$ cat config.mk
export PLATFORM = asap7
export DESIGN_NAME = clb_flat
export DESIGN_NICKNAME = d
export VERILOG_FILES = /design/src/rtl/clb_if.sv /design/src/rtl/clb.sv /design/src/flat_wrapper.sv
export SDC_FILE = /design/constraint.sdc
export NUM_CORES = 1
export LEC_CHECK = 0
export BUFFER_PORTS_ARGS = -buffer_cell BUFx2_ASAP7_75t_R
export CORE_MARGIN = 1
export CORE_UTILIZATION = 60
export CORNER = TC
export DETAILED_ROUTE_END_ITERATION = 6
export PLACE_DENSITY = 0.79
export RECOVER_POWER = 25
export SYNTH_ARGS = -nofsm -noshare
export SYNTH_HDL_FRONTEND = slang
export SYNTH_SLANG_ARGS = --single-unit
$ cat constraint.sdc
# times in ps, capacitances in fF
create_clock -name k -period 440 [get_ports k]
set_input_delay 110 -clock k [delete_from_list [all_inputs] [get_ports k]]
set_output_delay 110 -clock k [all_outputs]
set_load 0.5 [all_outputs]
$ cat src/rtl/clb_if.sv
// Signal bundle for the configurable logic block: config shift chain plus logic inputs/outputs.
interface clb_if;
   logic shift_clk;
   logic shift_i;
   logic shift_o;
   logic a;
   logic b;
   logic c;
   logic d;
   logic x;
   logic y;

   modport master (
      output shift_clk, shift_i, a, b, c, d,
      input  shift_o, x, y
   );

   modport slave (
      input  shift_clk, shift_i, a, b, c, d,
      output shift_o, x, y
   );
endinterface

$ cat src/rtl/clb.sv
// Configurable logic block: two 3-input LUTs (or one 4-input LUT), one flip-flop,
// configured through a 36-bit serial shift chain clocked by strobes sampled on k.
module clb #(
   parameter int LUT_CONFIG_LEN = 8,
   parameter int CLB_CONFIG_LEN = 20
) (
   input logic  k,
   input logic  rst_n,
   clb_if.slave bus
);

   localparam int CFG_W = CLB_CONFIG_LEN + 2 * LUT_CONFIG_LEN;

   logic [CFG_W-1:0]          cfg_q;
   logic [CFG_W-1:0]          cfg_d;
   logic                      sclk_q;
   logic                      q_q;
   logic                      q_d;

   logic [LUT_CONFIG_LEN-1:0] g_tbl_s;
   logic [LUT_CONFIG_LEN-1:0] f_tbl_s;
   logic [2:0]                f_sel_s;
   logic [2:0]                g_sel_s;
   logic [2:0]                f_idx_s;
   logic [2:0]                g_idx_s;
   logic [2:0]                abc_s;
   logic                      f_out_s;
   logic                      g_out_s;
   logic                      d_src_s;
   logic                      strobe_s;
   logic                      x_s;
   logic                      y_s;

   // LUT input routing and lookup; 4-input mode uses d to choose between the two tables.
   always_comb begin
      g_tbl_s = cfg_q[7:0];
      f_tbl_s = cfg_q[15:8];
      f_sel_s = cfg_q[34:32];
      g_sel_s = cfg_q[31:29];
      abc_s   = {bus.a, bus.b, bus.c};
      f_idx_s = 3'b000;
      g_idx_s = 3'b000;
      f_out_s = 1'b0;
      g_out_s = 1'b0;
      if (cfg_q[28]) begin
         f_idx_s = abc_s;
         g_idx_s = abc_s;
         f_out_s = bus.d ? f_tbl_s[abc_s] : g_tbl_s[abc_s];
         g_out_s = f_out_s;
      end else begin
         f_idx_s = {f_sel_s[2] ? q_q   : bus.a,
                    f_sel_s[1] ? bus.d : bus.b,
                    f_sel_s[0] ? bus.d : bus.c};
         g_idx_s = {g_sel_s[2] ? bus.b : bus.a,
                    g_sel_s[1] ? bus.c : q_q,
                    g_sel_s[0] ? bus.d : q_q};
         f_out_s = f_tbl_s[f_idx_s];
         g_out_s = g_tbl_s[g_idx_s];
      end
   end

   // Output multiplexers for x and y.
   always_comb begin
      x_s = 1'b0;
      y_s = 1'b0;
      case (cfg_q[19:18])
         2'b00:   x_s = f_out_s;
         2'b10:   x_s = g_out_s;
         default: x_s = q_q;
      endcase
      case (cfg_q[17:16])
         2'b01:   y_s = f_out_s;
         2'b10:   y_s = g_out_s;
         default: y_s = q_q;
      endcase
   end

   // Next-state for the config chain (one shift per strobe rising edge) and the flip-flop.
   always_comb begin
      strobe_s = bus.shift_clk & ~sclk_q;
      d_src_s  = cfg_q[20] ? g_out_s : f_out_s;
      if (strobe_s) begin
         cfg_d = {bus.shift_i, cfg_q[CFG_W-1:1]};
      end else begin
         cfg_d = cfg_q;
      end
      if (cfg_q[24] && bus.a) begin
         q_d = 1'b1;
      end else if (cfg_q[25] && bus.d) begin
         q_d = 1'b0;
      end else if (cfg_q[23]) begin
         q_d = d_src_s;
      end else begin
         q_d = q_q;
      end
   end

   // State registers with synchronous active-low reset.
   always_ff @(posedge k) begin
      if (!rst_n) begin
         cfg_q  <= {CFG_W{1'b0}};
         q_q    <= 1'b0;
         sclk_q <= 1'b0;
      end else begin
         cfg_q  <= cfg_d;
         q_q    <= q_d;
         sclk_q <= bus.shift_clk;
      end
   end

   assign bus.x       = x_s;
   assign bus.y       = y_s;
   assign bus.shift_o = cfg_q[0];

endmodule

$ cat src/flat_wrapper.sv
// flat-port wrapper written by rule: the top's interface ports become plain ports
module clb_flat 
#(
   parameter int LUT_CONFIG_LEN = 8,
   parameter int CLB_CONFIG_LEN = 20
)
  (k, rst_n, bus_shift_clk, bus_shift_i, bus_a, bus_b, bus_c, bus_d, bus_shift_o, bus_x, bus_y);
  clb_if bus_i ();
  input logic k;
  input logic rst_n;
  input wire logic [$bits(bus_i.shift_clk)-1:0] bus_shift_clk;
  input wire logic [$bits(bus_i.shift_i)-1:0] bus_shift_i;
  input wire logic [$bits(bus_i.a)-1:0] bus_a;
  input wire logic [$bits(bus_i.b)-1:0] bus_b;
  input wire logic [$bits(bus_i.c)-1:0] bus_c;
  input wire logic [$bits(bus_i.d)-1:0] bus_d;
  output wire logic [$bits(bus_i.shift_o)-1:0] bus_shift_o;
  output wire logic [$bits(bus_i.x)-1:0] bus_x;
  output wire logic [$bits(bus_i.y)-1:0] bus_y;
  assign bus_i.shift_clk = bus_shift_clk;
  assign bus_i.shift_i = bus_shift_i;
  assign bus_i.a = bus_a;
  assign bus_i.b = bus_b;
  assign bus_i.c = bus_c;
  assign bus_i.d = bus_d;
  assign bus_shift_o = bus_i.shift_o;
  assign bus_x = bus_i.x;
  assign bus_y = bus_i.y;
  clb #(.LUT_CONFIG_LEN(LUT_CONFIG_LEN), .CLB_CONFIG_LEN(CLB_CONFIG_LEN)) u_core (.k(k), .rst_n(rst_n), .bus(bus_i));
endmodule
==> run_results.csv, run 1 <==
group,metric,value,unit
run_status,status,"complete, but fails checks",
run_status,violations,"slew limit, setup timing",
worst_setup_path,cp-end-kind,"output pin",
layout,drive_gt1_share,43.3,%
timing,skew,5.18,ps
route,num_vias,2214,
synthesis,ys_types,22,
timing,max_freq,2270,MHz
synthesis,synthFlopType,"DFFHQNx1",
die,design.core.area,49.7,µm²
die,core.rowCount,26,
clock_network,cts_tree,"done",
synthesis,synth_nets,250,
layout,finalNetCount,285,
worst_setup_path,worstSetupStartpointType,"primary input",
power,p_leak,29.4,nW
synthesis,synth_comb_area_leader,"compound AO/OA/AOI/OAI gates",
worst_setup_path,crit_chain,"BUFx12f, NAND2x2, OA211x2, OR4x1, AND5x2, AOI21x1, AOI21x1, AO221x2, BUFx3",
route,routedWlPerCell,1.59,µm
layout,syn_to_final_growth,16.8,%
placement,place_area,32.2,µm²
synthesis,yosysWarnings,1,
timing,worst_slack,-0.0208,ps
layout,final_area,35.6,µm²
placement,placed_cells,299,
worst_setup_path,max_stage_delay,39,ps
synthesis,synthAdderAreaFrac,0,%
worst_setup_path,cp_common_cell,"AOI21x1",
clock_network,root_buffer,"BUFx2",
clock_network,numClockSinks,38,
synthesis,avgSynthCellArea,0.126,µm²
global_routing,grt-ovfl-total,0,
timing,worstMarginPinSlew,327,ps
worst_setup_path,path_class,"primary input to output pin",
global_routing,grt_max_degree,73,
power,p_per_area,6620,nW/µm²
synthesis,synthXorXnorAreaFrac,0,%
worst_setup_path,worstPathArrival,330,ps
synthesis,synth_area,30.4,µm²
synthesis,yosysTopAreaCell,"DFFHQNx1",
run,max-cap-violations,0,
worst_setup_path,path_max_fanout,5,
synthesis,yosys-top-cells-area,"DFFHQNx1, OA211x2, NAND2x1",
timing,period_needed,440,ps
timing,setup_tns,-0.0208,ps
route,first_pass_iters,3,
worst_setup_path,cp_slowest_cell,"OR4x1",
timing,rsz0062_at_grt,"true",
layout,layout.cells.non_filler,329,
clock_network,clkTransAtPathRegs,35,ps
timing,hold_ws,71.4,ps
synthesis,synth.top_cells.by_count,"NAND2x1, OA211x2, INVx1",
synthesis,syn_inst,242,
timing,relSlewSlack,-2.27,%
layout,insertedDiodeCount,0,
global_routing,track_usage,7.52,%
power,vdd_ir_drop_max,1.43,mV
clock_network,clock_path_buffers,2,
clock_network,cts_hold_buf,0,
route,via_per_inst,6.73,
worst_setup_path,required,330,ps
die,die_x,9.12,µm
route,drt_iter0_markers,48,
worst_setup_path,critPathTopFamily,"compound AO/OA/AOI/OAI gates",
worst_setup_path,worst-path-buf-inv,2,
timing,maxSlewViolCount,32,
die,die-area,83.2,µm²
route,antenna_left,0,
clock_network,cts_made_buffers,5,
timing,fin_crit_sh,100,%
clock_network,clock_latency,53,ps
route,drc,0,
die,io_pins,11,
global_routing,grt_pass1_wl,834,µm
hold_path,hp-class,"primary input to register",
timing,finalHoldViolCount,0,
placement,gp_congestion,0.521,
timing,setup-violations-final,1,
synthesis,synthArstFlopShare,0,%
placement,post-dp-hpwl,330,µm
global_routing,grt_pass1_vias,1911,
synthesis,synthSimpleGateAreaFrac,20.7,%
synthesis,ys_ff_latch,38,
clock_network,htree_num_levels,2,
die,die_y,9.12,µm
route,wl,522,µm
synthesis,synth_most_common_cell,"NAND2x1",
die,start_util,61.3,%
synthesis,synth_compound_area_share,32.0,%
synthesis,ys_seq_area_share,36.4,%
placement,port-buffer-count,10,
synthesis,yosysTopAreaCellShare,36.4,%
sequential cells by signal, indices dropped and copies added, names as in the netlist:
name and flops:
u_core.q_q 1, u_core.cfg_q 36, u_core.sclk_q 1
metrics by stage:
stage	util, %	worst slack [ps]	total power [mW]
floorplan	-	11.8	0.171
global placement	64.8	-34.8	0.180
detailed placement	64.8	-37.8	0.181
CTS	69.7	0.0654	0.231
global route	71.6	-7.12	0.241
finish	71.6	-0.0208	0.235
layout make-up:
| class | count | area, µm² |
|---|---|---|
| multi-input cells | 147 | 16.3 |
| fillers | 251 | 14.1 |
| flip-flops and latches | 38 | 11.1 |
| repair buffers | 43 | 4.20 |
| inverters | 42 | 1.91 |
| well taps | 52 | 1.52 |
| clock buffers | 7 | 0.510 |
worst register-to-register path, stage delays in order (launching register included):
cell and delay [ps]:
DFFHQNx1 57, NAND2x1 16, BUFx2 123, OA211x2 105
worst paths after layout:
check	startpoint	end	slack (ps)	cells after the start
worst max-delay path	bus_c	bus_y	-0.02	9
worst min-delay path	bus_shift_clk	u_core.sclk_q$_SDFF_PN0_	71	2
worst max register to register	u_core.sclk_q$_SDFF_PN0_	u_core.cfg_q[31]$_SDFFE_PN0P_	124	3
worst min register to register	u_core.cfg_q[6]$_SDFFE_PN0P_	u_core.cfg_q[5]$_SDFFE_PN0P_	78	2
cell usage in the layout (no fill, tap or decap):
cell,count
BUFx3,29
OA21x2,3
NAND2x1,49
OAI22x1,1
AO32x1,3
OA31x2,2
INVx4,1
INVx2,2
BUFx4f,1
AO221x2,1
AND2x2,4
BUFx6f,3
INVx1,39
AOI21x1,3
DFFHQNx1,37
OA211x2,49
AO211x2,1
NAND2x2,5
OAI21x1,1
BUFx12f,2
AND5x2,1
DFFHQNx2,1
OR4x1,4
BUFx2,15
AO21x1,6
OR3x1,2
AOI211x1,8
AND3x1,4
timing repair:
item                       4_1_cts  5_1_grt
setup buffers                   11       10
setup endpoints to repair        2        2
gates cloned                     2        0
hold endpoints to repair         0        0
pin swaps                       12        8
resized for setup               20        4
cell families (layout without fill, tap and decap cells):
| logic type | Yosys count | after routing |
|---|---|---|
| AO/OA/AOI/OAI | 78 | 78 |
| flip-flops | 38 | 38 |
| AND/OR/NAND/NOR | 69 | 69 |
| buffers and inverters | 57 | 92 |
where the power goes:
| part | switching (mW) | internal, mW |
|---|---|---|
| Combinational | 0.0311 | 0.0383 |
| Sequential | 0.00734 | 0.111 |
| Clock | 0.0320 | 0.0161 |
| Total | 0.0704 | 0.165 |
per-layer routing:
metal  vias to the layer above  GRT usage [%]  routed length (µm)
M1                         901              -                   -
M2                        1220           17.7                 218
M3                          80           14.1                 256
M4                          13           2.20                  30
M5                           0           2.70                  15
M6                           0              0                   0
M7                           -              0                   0
Power figures use the tool's default switching activity.
==> run 2: changes to the inputs <==
Settings changed: PLACE_DENSITY 0.79 to 0.8.
==> run 2 against run 1 <==
Compared with the run above: register-to-register slack improved by 7 ps; critical endpoint unchanged; clock skew decreased by 0.72 ps; sequential power about the same; clock-buffer cell count increased by 1; die area unchanged; utilization decreased by 0.29 points; the flow finishes with violations (setup timing).
==> run_results.csv, run 2 (synthesis results as in run 1) <==
group,metric,value,unit
route,antenna_left,0,
timing,setup-violations-final,1,
timing,worstMarginPinSlew,311,ps
layout,final_area,35.4,µm²
timing,worst_slack,-2.06,ps
timing,rsz0062_at_grt,"true",
worst_setup_path,cp_slowest_cell,"OR4x1",
timing,max_freq,2260,MHz
hold_path,holdPathStages,2,
worst_setup_path,max_stage_delay,39,ps
layout,regMostFlops,"u_core.cfg_q",
clock_network,cts_tree,"done",
worst_setup_path,crit_chain,"BUFx4f, NAND2x1, OA211x2, OR4x1, AND5x2, AOI21x1, AOI21x1, AO221x2, BUFx3",
worst_setup_path,crit_path_end,"bus_y",
route,routedWlPerCell,1.56,µm
clock_network,htree_num_levels,2,
timing,maxSlewViolCount,0,
clock_network,numClockSinks,38,
route,num_vias,2199,
layout,reg.largest.list,"u_core.cfg_q (36), u_core.q_q (1), u_core.sclk_q (1)",
die,die-area,83.2,µm²
clock_network,clock_latency,53,ps
global_routing,track_usage,7.77,%
die,start_util,61.3,%
worst_setup_path,worstSetupStartpointType,"primary input",
worst_setup_path,path_max_fanout,4,
clock_network,clkTransAtPathRegs,35,ps
power,p_per_area,6880,nW/µm²
timing,skew,4.46,ps
layout,insertedDiodeCount,0,
placement,gp_congestion,0.531,
route,wl,510,µm
route,drt_iter0_markers,65,
timing,period_needed,442,ps
die,design.core.area,49.7,µm²
worst_setup_path,crit_cells,9,
die,core.rowCount,26,
worst_setup_path,critPathTopFamily,"compound AO/OA/AOI/OAI gates",
layout,syn_to_final_growth,16.3,%
die,die_x,9.12,µm
layout,finalNetCount,282,
worst_setup_path,ff2ff_path_depth,3,
route,via_per_inst,6.72,
worst_setup_path,path_class,"primary input to output pin",
run,max-cap-violations,0,
layout,fill_cells,252,
timing,fin_crit_sh,100,%
placement,port-buffer-count,10,
die,die_y,9.12,µm
worst_setup_path,cp-startpoint,"bus_c",
worst_setup_path,r2r_slack,131,ps
placement,place_area,32.1,µm²
worst_setup_path,cp-end-kind,"output pin",
worst_setup_path,worstPathArrival,332,ps
worst_setup_path,worst-path-buf-inv,2,
global_routing,grt_pass1_vias,2017,
clock_network,cts_made_buffers,5,
die,io_pins,11,
layout,drive_gt1_share,42.9,%
layout,fin_util,71.3,%
global_routing,grt_pass1_wl,868,µm
run_status,status,"complete, but fails checks",
global_routing,grt_max_degree,73,
clock_network,clock_path_buffers,2,
worst_setup_path,cp_common_cell,"AOI21x1",
power,vdd_ir_drop_max,1.49,mV
global_routing,grt-ovfl-total,0,
clock_network,root_buffer,"BUFx2",
worst_setup_path,required,330,ps
layout,layout_common_cells,"NAND2x1, OA211x2, INVx1",
worst_setup_path,r2r-end,"u_core.cfg_q[26]$_SDFFE_PN0P_",
layout,largest_reg_flops,36,
worst_setup_path,r2r-start,"u_core.sclk_q$_SDFF_PN0_",
timing,hold_ws,71.3,ps
power,p_leak,29.0,nW
route,drc,0,
run_status,violations,"setup timing",
timing,relSlewSlack,2.77,%
hold_path,hp-class,"primary input to register",
timing,finalHoldViolCount,0,
route,first_pass_iters,4,
placement,post-dp-hpwl,323,µm
## run 2: changes by cell type in the layout (fill, tap and decap cells not counted), sizes merged
cell	previous run	this run
BUF	50	48
## run 2: cell type report
| type | count | area, µm² | share of cell area [%] |
|---|---|---|---|
| multi-input combinational | 147 | 16.3 | 46.1 |
| sequential | 38 | 11.1 | 31.3 |
| timing repair buffer | 40 | 3.85 | 10.9 |
| inverter | 42 | 1.91 | 5.39 |
| tap | 52 | 1.52 | 4.28 |
| clock buffer | 8 | 0.714 | 2.02 |
## run 2: repair_timing
action,in CTS,in global routing
pin swaps,7,7
endpoints found under the setup margin,2,2
resized for setup,19,3
setup buffers,18,1
hold buffers,0,0
cloned,2,0
## run 2: report_power, final
group | internal [mW] | leakage (nW) | switching, mW
Combinational | 0.0377 | 19.6 | 0.0311
Clock | 0.0239 | 0.750 | 0.0332
Sequential | 0.111 | 8.62 | 0.00706
Total | 0.172 | 29.0 | 0.0713
## run 2: how the worst min path moves through the flow
stage / endpoint / slack [ps] / startpoint
after global placement: u_core.cfg_q[25]$_SDFFE_PN0P_ / 80 / u_core.cfg_q[26]$_SDFFE_PN0P_
after global routing: u_core.sclk_q$_SDFF_PN0_ / 67 / bus_shift_clk
after CTS: u_core.sclk_q$_SDFF_PN0_ / 70 / bus_shift_clk
after detailed placement: u_core.cfg_q[26]$_SDFFE_PN0P_ / 80 / u_core.cfg_q[27]$_SDFFE_PN0P_
final: u_core.sclk_q$_SDFF_PN0_ / 71 / bus_shift_clk
after floorplan: u_core.cfg_q[20]$_SDFFE_PN0P_ / 79 / u_core.cfg_q[21]$_SDFFE_PN0P_
## run 2: metrics by stage
stage	TNS (ps)	setup slack [ps]	instances	total power, mW
2_1_floorplan	0	11.8	242	0.171
3_3_place_gp	-64.9	-34.7	298	0.180
3_5_place_dp	-69.3	-37.3	298	0.180
4_1_cts	0	0.0328	326	0.243
5_1_grt	-10.4	-10.1	327	0.251
6_report	-2.06	-2.06	327	0.244
## run 2: per-layer routing
| metal | global-route usage, % | up-vias | wire, µm |
|---|---|---|---|
| M1 | - | 896 | - |
| M2 | 17.8 | 1167 | 198 |
| M3 | 15.4 | 122 | 249 |
| M4 | 2.44 | 14 | 49 |
| M5 | 2.15 | 0 | 11 |
| M6 | 0 | 0 | 0 |
| M7 | 0 | - | 0 |
==> run 3: changes to the inputs <==
Settings changed: MAX_ROUTING_LAYER from default to M5.
Clock period 440 ps to 575 ps, I/O delays scaled along.
==> run 3 against run 2 <==
Compared with the run above: global-route usage grew 1.3 points; via count decreased by 8.2%; clock-buffer cell count down 2; first-iteration DRC count grew 23%; flip-flop and latch count is the same; critical endpoint unchanged; worst hold slack improved by 7.6 ps; utilization shrank 7.4 points; the flow now finishes without violations; largest cell class unchanged; cell area decreased by 10%; cell count down 9.5%; register-to-register slack better by 140 ps.
==> run_results.csv, run 3 (synthesis results as in run 1) <==
group,metric,value,unit
power,p_clk_share,21.3,%
timing,finalHoldViolCount,0,
timing,maxSlewViolCount,0,
power,p_per_area,5300,nW/µm²
die,start_util,61.3,%
route,wl_m2,199,µm
clock_network,clkTransAtPathRegs,31,ps
run,max-cap-violations,0,
route,num_vias,2019,
layout,layout_common_cells,"NAND2x1, OA211x2, INVx1",
clock_network,clock_latency,52,ps
timing,fin_crit_sh,96.3,%
timing,setup_tns,0,ps
worst_setup_path,path_class,"primary input to output pin",
route,routed-wl-m4,27,µm
worst_setup_path,worstPathArrival,410,ps
placement,post-dp-hpwl,325,µm
clock_network,postCtsSetupRepairBufs,0,
route,wl_m3,234,µm
layout,fill_cells,276,
global_routing,grt-ovfl-total,0,
placement,port-buffer-count,10,
timing,rsz0062_at_grt,"false",
power,swShare,29.9,%
timing,relSlewSlack,3.24,%
timing,worst_slack,21.2,ps
global_routing,grt_pass1_vias,1787,
layout,final_common_cell,"NAND2x1",
hold_path,hp-class,"register to register",
timing,period_needed,554,ps
clock_network,cts_tree,"done",
clock_network,numClockSinks,38,
route,routedWlPerCell,1.58,µm
power,seqPwrFrac,54.4,%
layout,reg.largest.list,"u_core.cfg_q (36), u_core.q_q (1), u_core.sclk_q (1)",
die,design.core.area,49.7,µm²
run_status,status,"finished, final reports clean",
layout,regMostFlops,"u_core.cfg_q",
layout,drive_gt1_share,32.0,%
layout,finalNetCount,253,
clock_network,htree_num_levels,2,
timing,setup-violations-final,0,
worst_setup_path,cp-end-kind,"output pin",
power,fin_total_pwr,0.168,mW
timing,hold_ws,78.9,ps
placement,gp_congestion,0.544,
die,io_pins,11,
layout,syn_to_final_growth,4.31,%
clock_network,root_buffer,"BUFx2",
die,core.rowCount,26,
worst_setup_path,worstSetupStartpointType,"primary input",
die,die_x,9.12,µm
power,power.switching,0.0504,mW
worst_setup_path,path_max_fanout,19,
route,wl,469,µm
power,p_leak,23.4,nW
placement,dp_slack,22.4,ps
route,antenna_left,0,
power,p_comb_share,24.3,%
die,die-area,83.2,µm²
global_routing,grt_pass1_wl,776,µm
layout,largest_reg_flops,36,
power,p_int,0.118,mW
worst_setup_path,required,431,ps
route,drc,0,
power,vdd_ir_drop_max,1.06,mV
layout,insertedDiodeCount,0,
global_routing,track_usage,9.09,%
global_routing,grt_max_degree,73,
clock_network,cts_resized,0,
route,drt_iter0_markers,80,
timing,worstMarginPinSlew,310,ps
die,die_y,9.12,µm
clock_network,clock_path_buffers,2,
route,first_pass_iters,2,
timing,skew,5.09,ps
route,via_per_inst,6.82,
clock_network,cts_made_buffers,5,
clock_network,cts_hold_buf,0,
timing,max_freq,1810,MHz
route,highest_layer,"M5",
[run 3: changes by cell type in the layout (fill, tap and decap cells not counted), sizes merged]
cell  before  now
BUF       48   17
[run 3: metrics by stage]
stage | instances | util [%] | area (µm²)
global route | 296 | 63.9 | 31.8
global placement | 290 | 63.0 | 31.3
CTS | 296 | 64.0 | 31.8
finish | 296 | 63.9 | 31.8
detailed placement | 290 | 63.0 | 31.3
floorplan | 242 | - | 30.4
[run 3: routing by layer]
metal	track usage, %	vias to the layer above
M2	16.3	1085
M6	-	0
M3	13.9	84
M1	-	836
M5	1.75	0
M7	-	-
M4	2.06	14
[run 3: area by class of cell]
class	instances	area [µm²]	area share (%)
well taps	52	1.52	4.78
flip-flops and latches	38	11.1	34.9
multi-input cells	147	16.0	50.5
clock buffers	6	0.481	1.52
repair buffers	11	0.802	2.53
inverters	42	1.84	5.79
[run 3: worst paths after layout]
kind | startpoint | endpoint | slack, ps | cells past startpoint
worst min register to register | u_core.cfg_q[22]$_SDFFE_PN0P_ | u_core.cfg_q[21]$_SDFFE_PN0P_ | 79 | 2
worst min-delay path | u_core.cfg_q[22]$_SDFFE_PN0P_ | u_core.cfg_q[21]$_SDFFE_PN0P_ | 79 | 2
worst max register to register | u_core.sclk_q$_SDFF_PN0_ | u_core.cfg_q[24]$_SDFFE_PN0P_ | 269 | 3
worst max-delay path | bus_c | bus_y | 21 | 9
[run 3: power groups by stage]
stage | logic (mW) | clock network [mW] | registers, mW
after CTS | 0.0405 | 0.0364 | 0.0917
after detailed placement | 0.0403 | 0 | 0.0949
after global placement | 0.0399 | 0 | 0.0949
after global routing | 0.0430 | 0.0385 | 0.0921
after floorplan | 0.0374 | 0 | 0.0936
final | 0.0409 | 0.0358 | 0.0917
[run 3: worst max-delay path, stage by stage]
cell	delay [ps]
BUFx2	43
NAND2x1	14
OA211x2	39
OR4x1	40
AND5x2	37
AOI21x1	23
AOI21x1	12
AO221x2	36
BUFx2	19
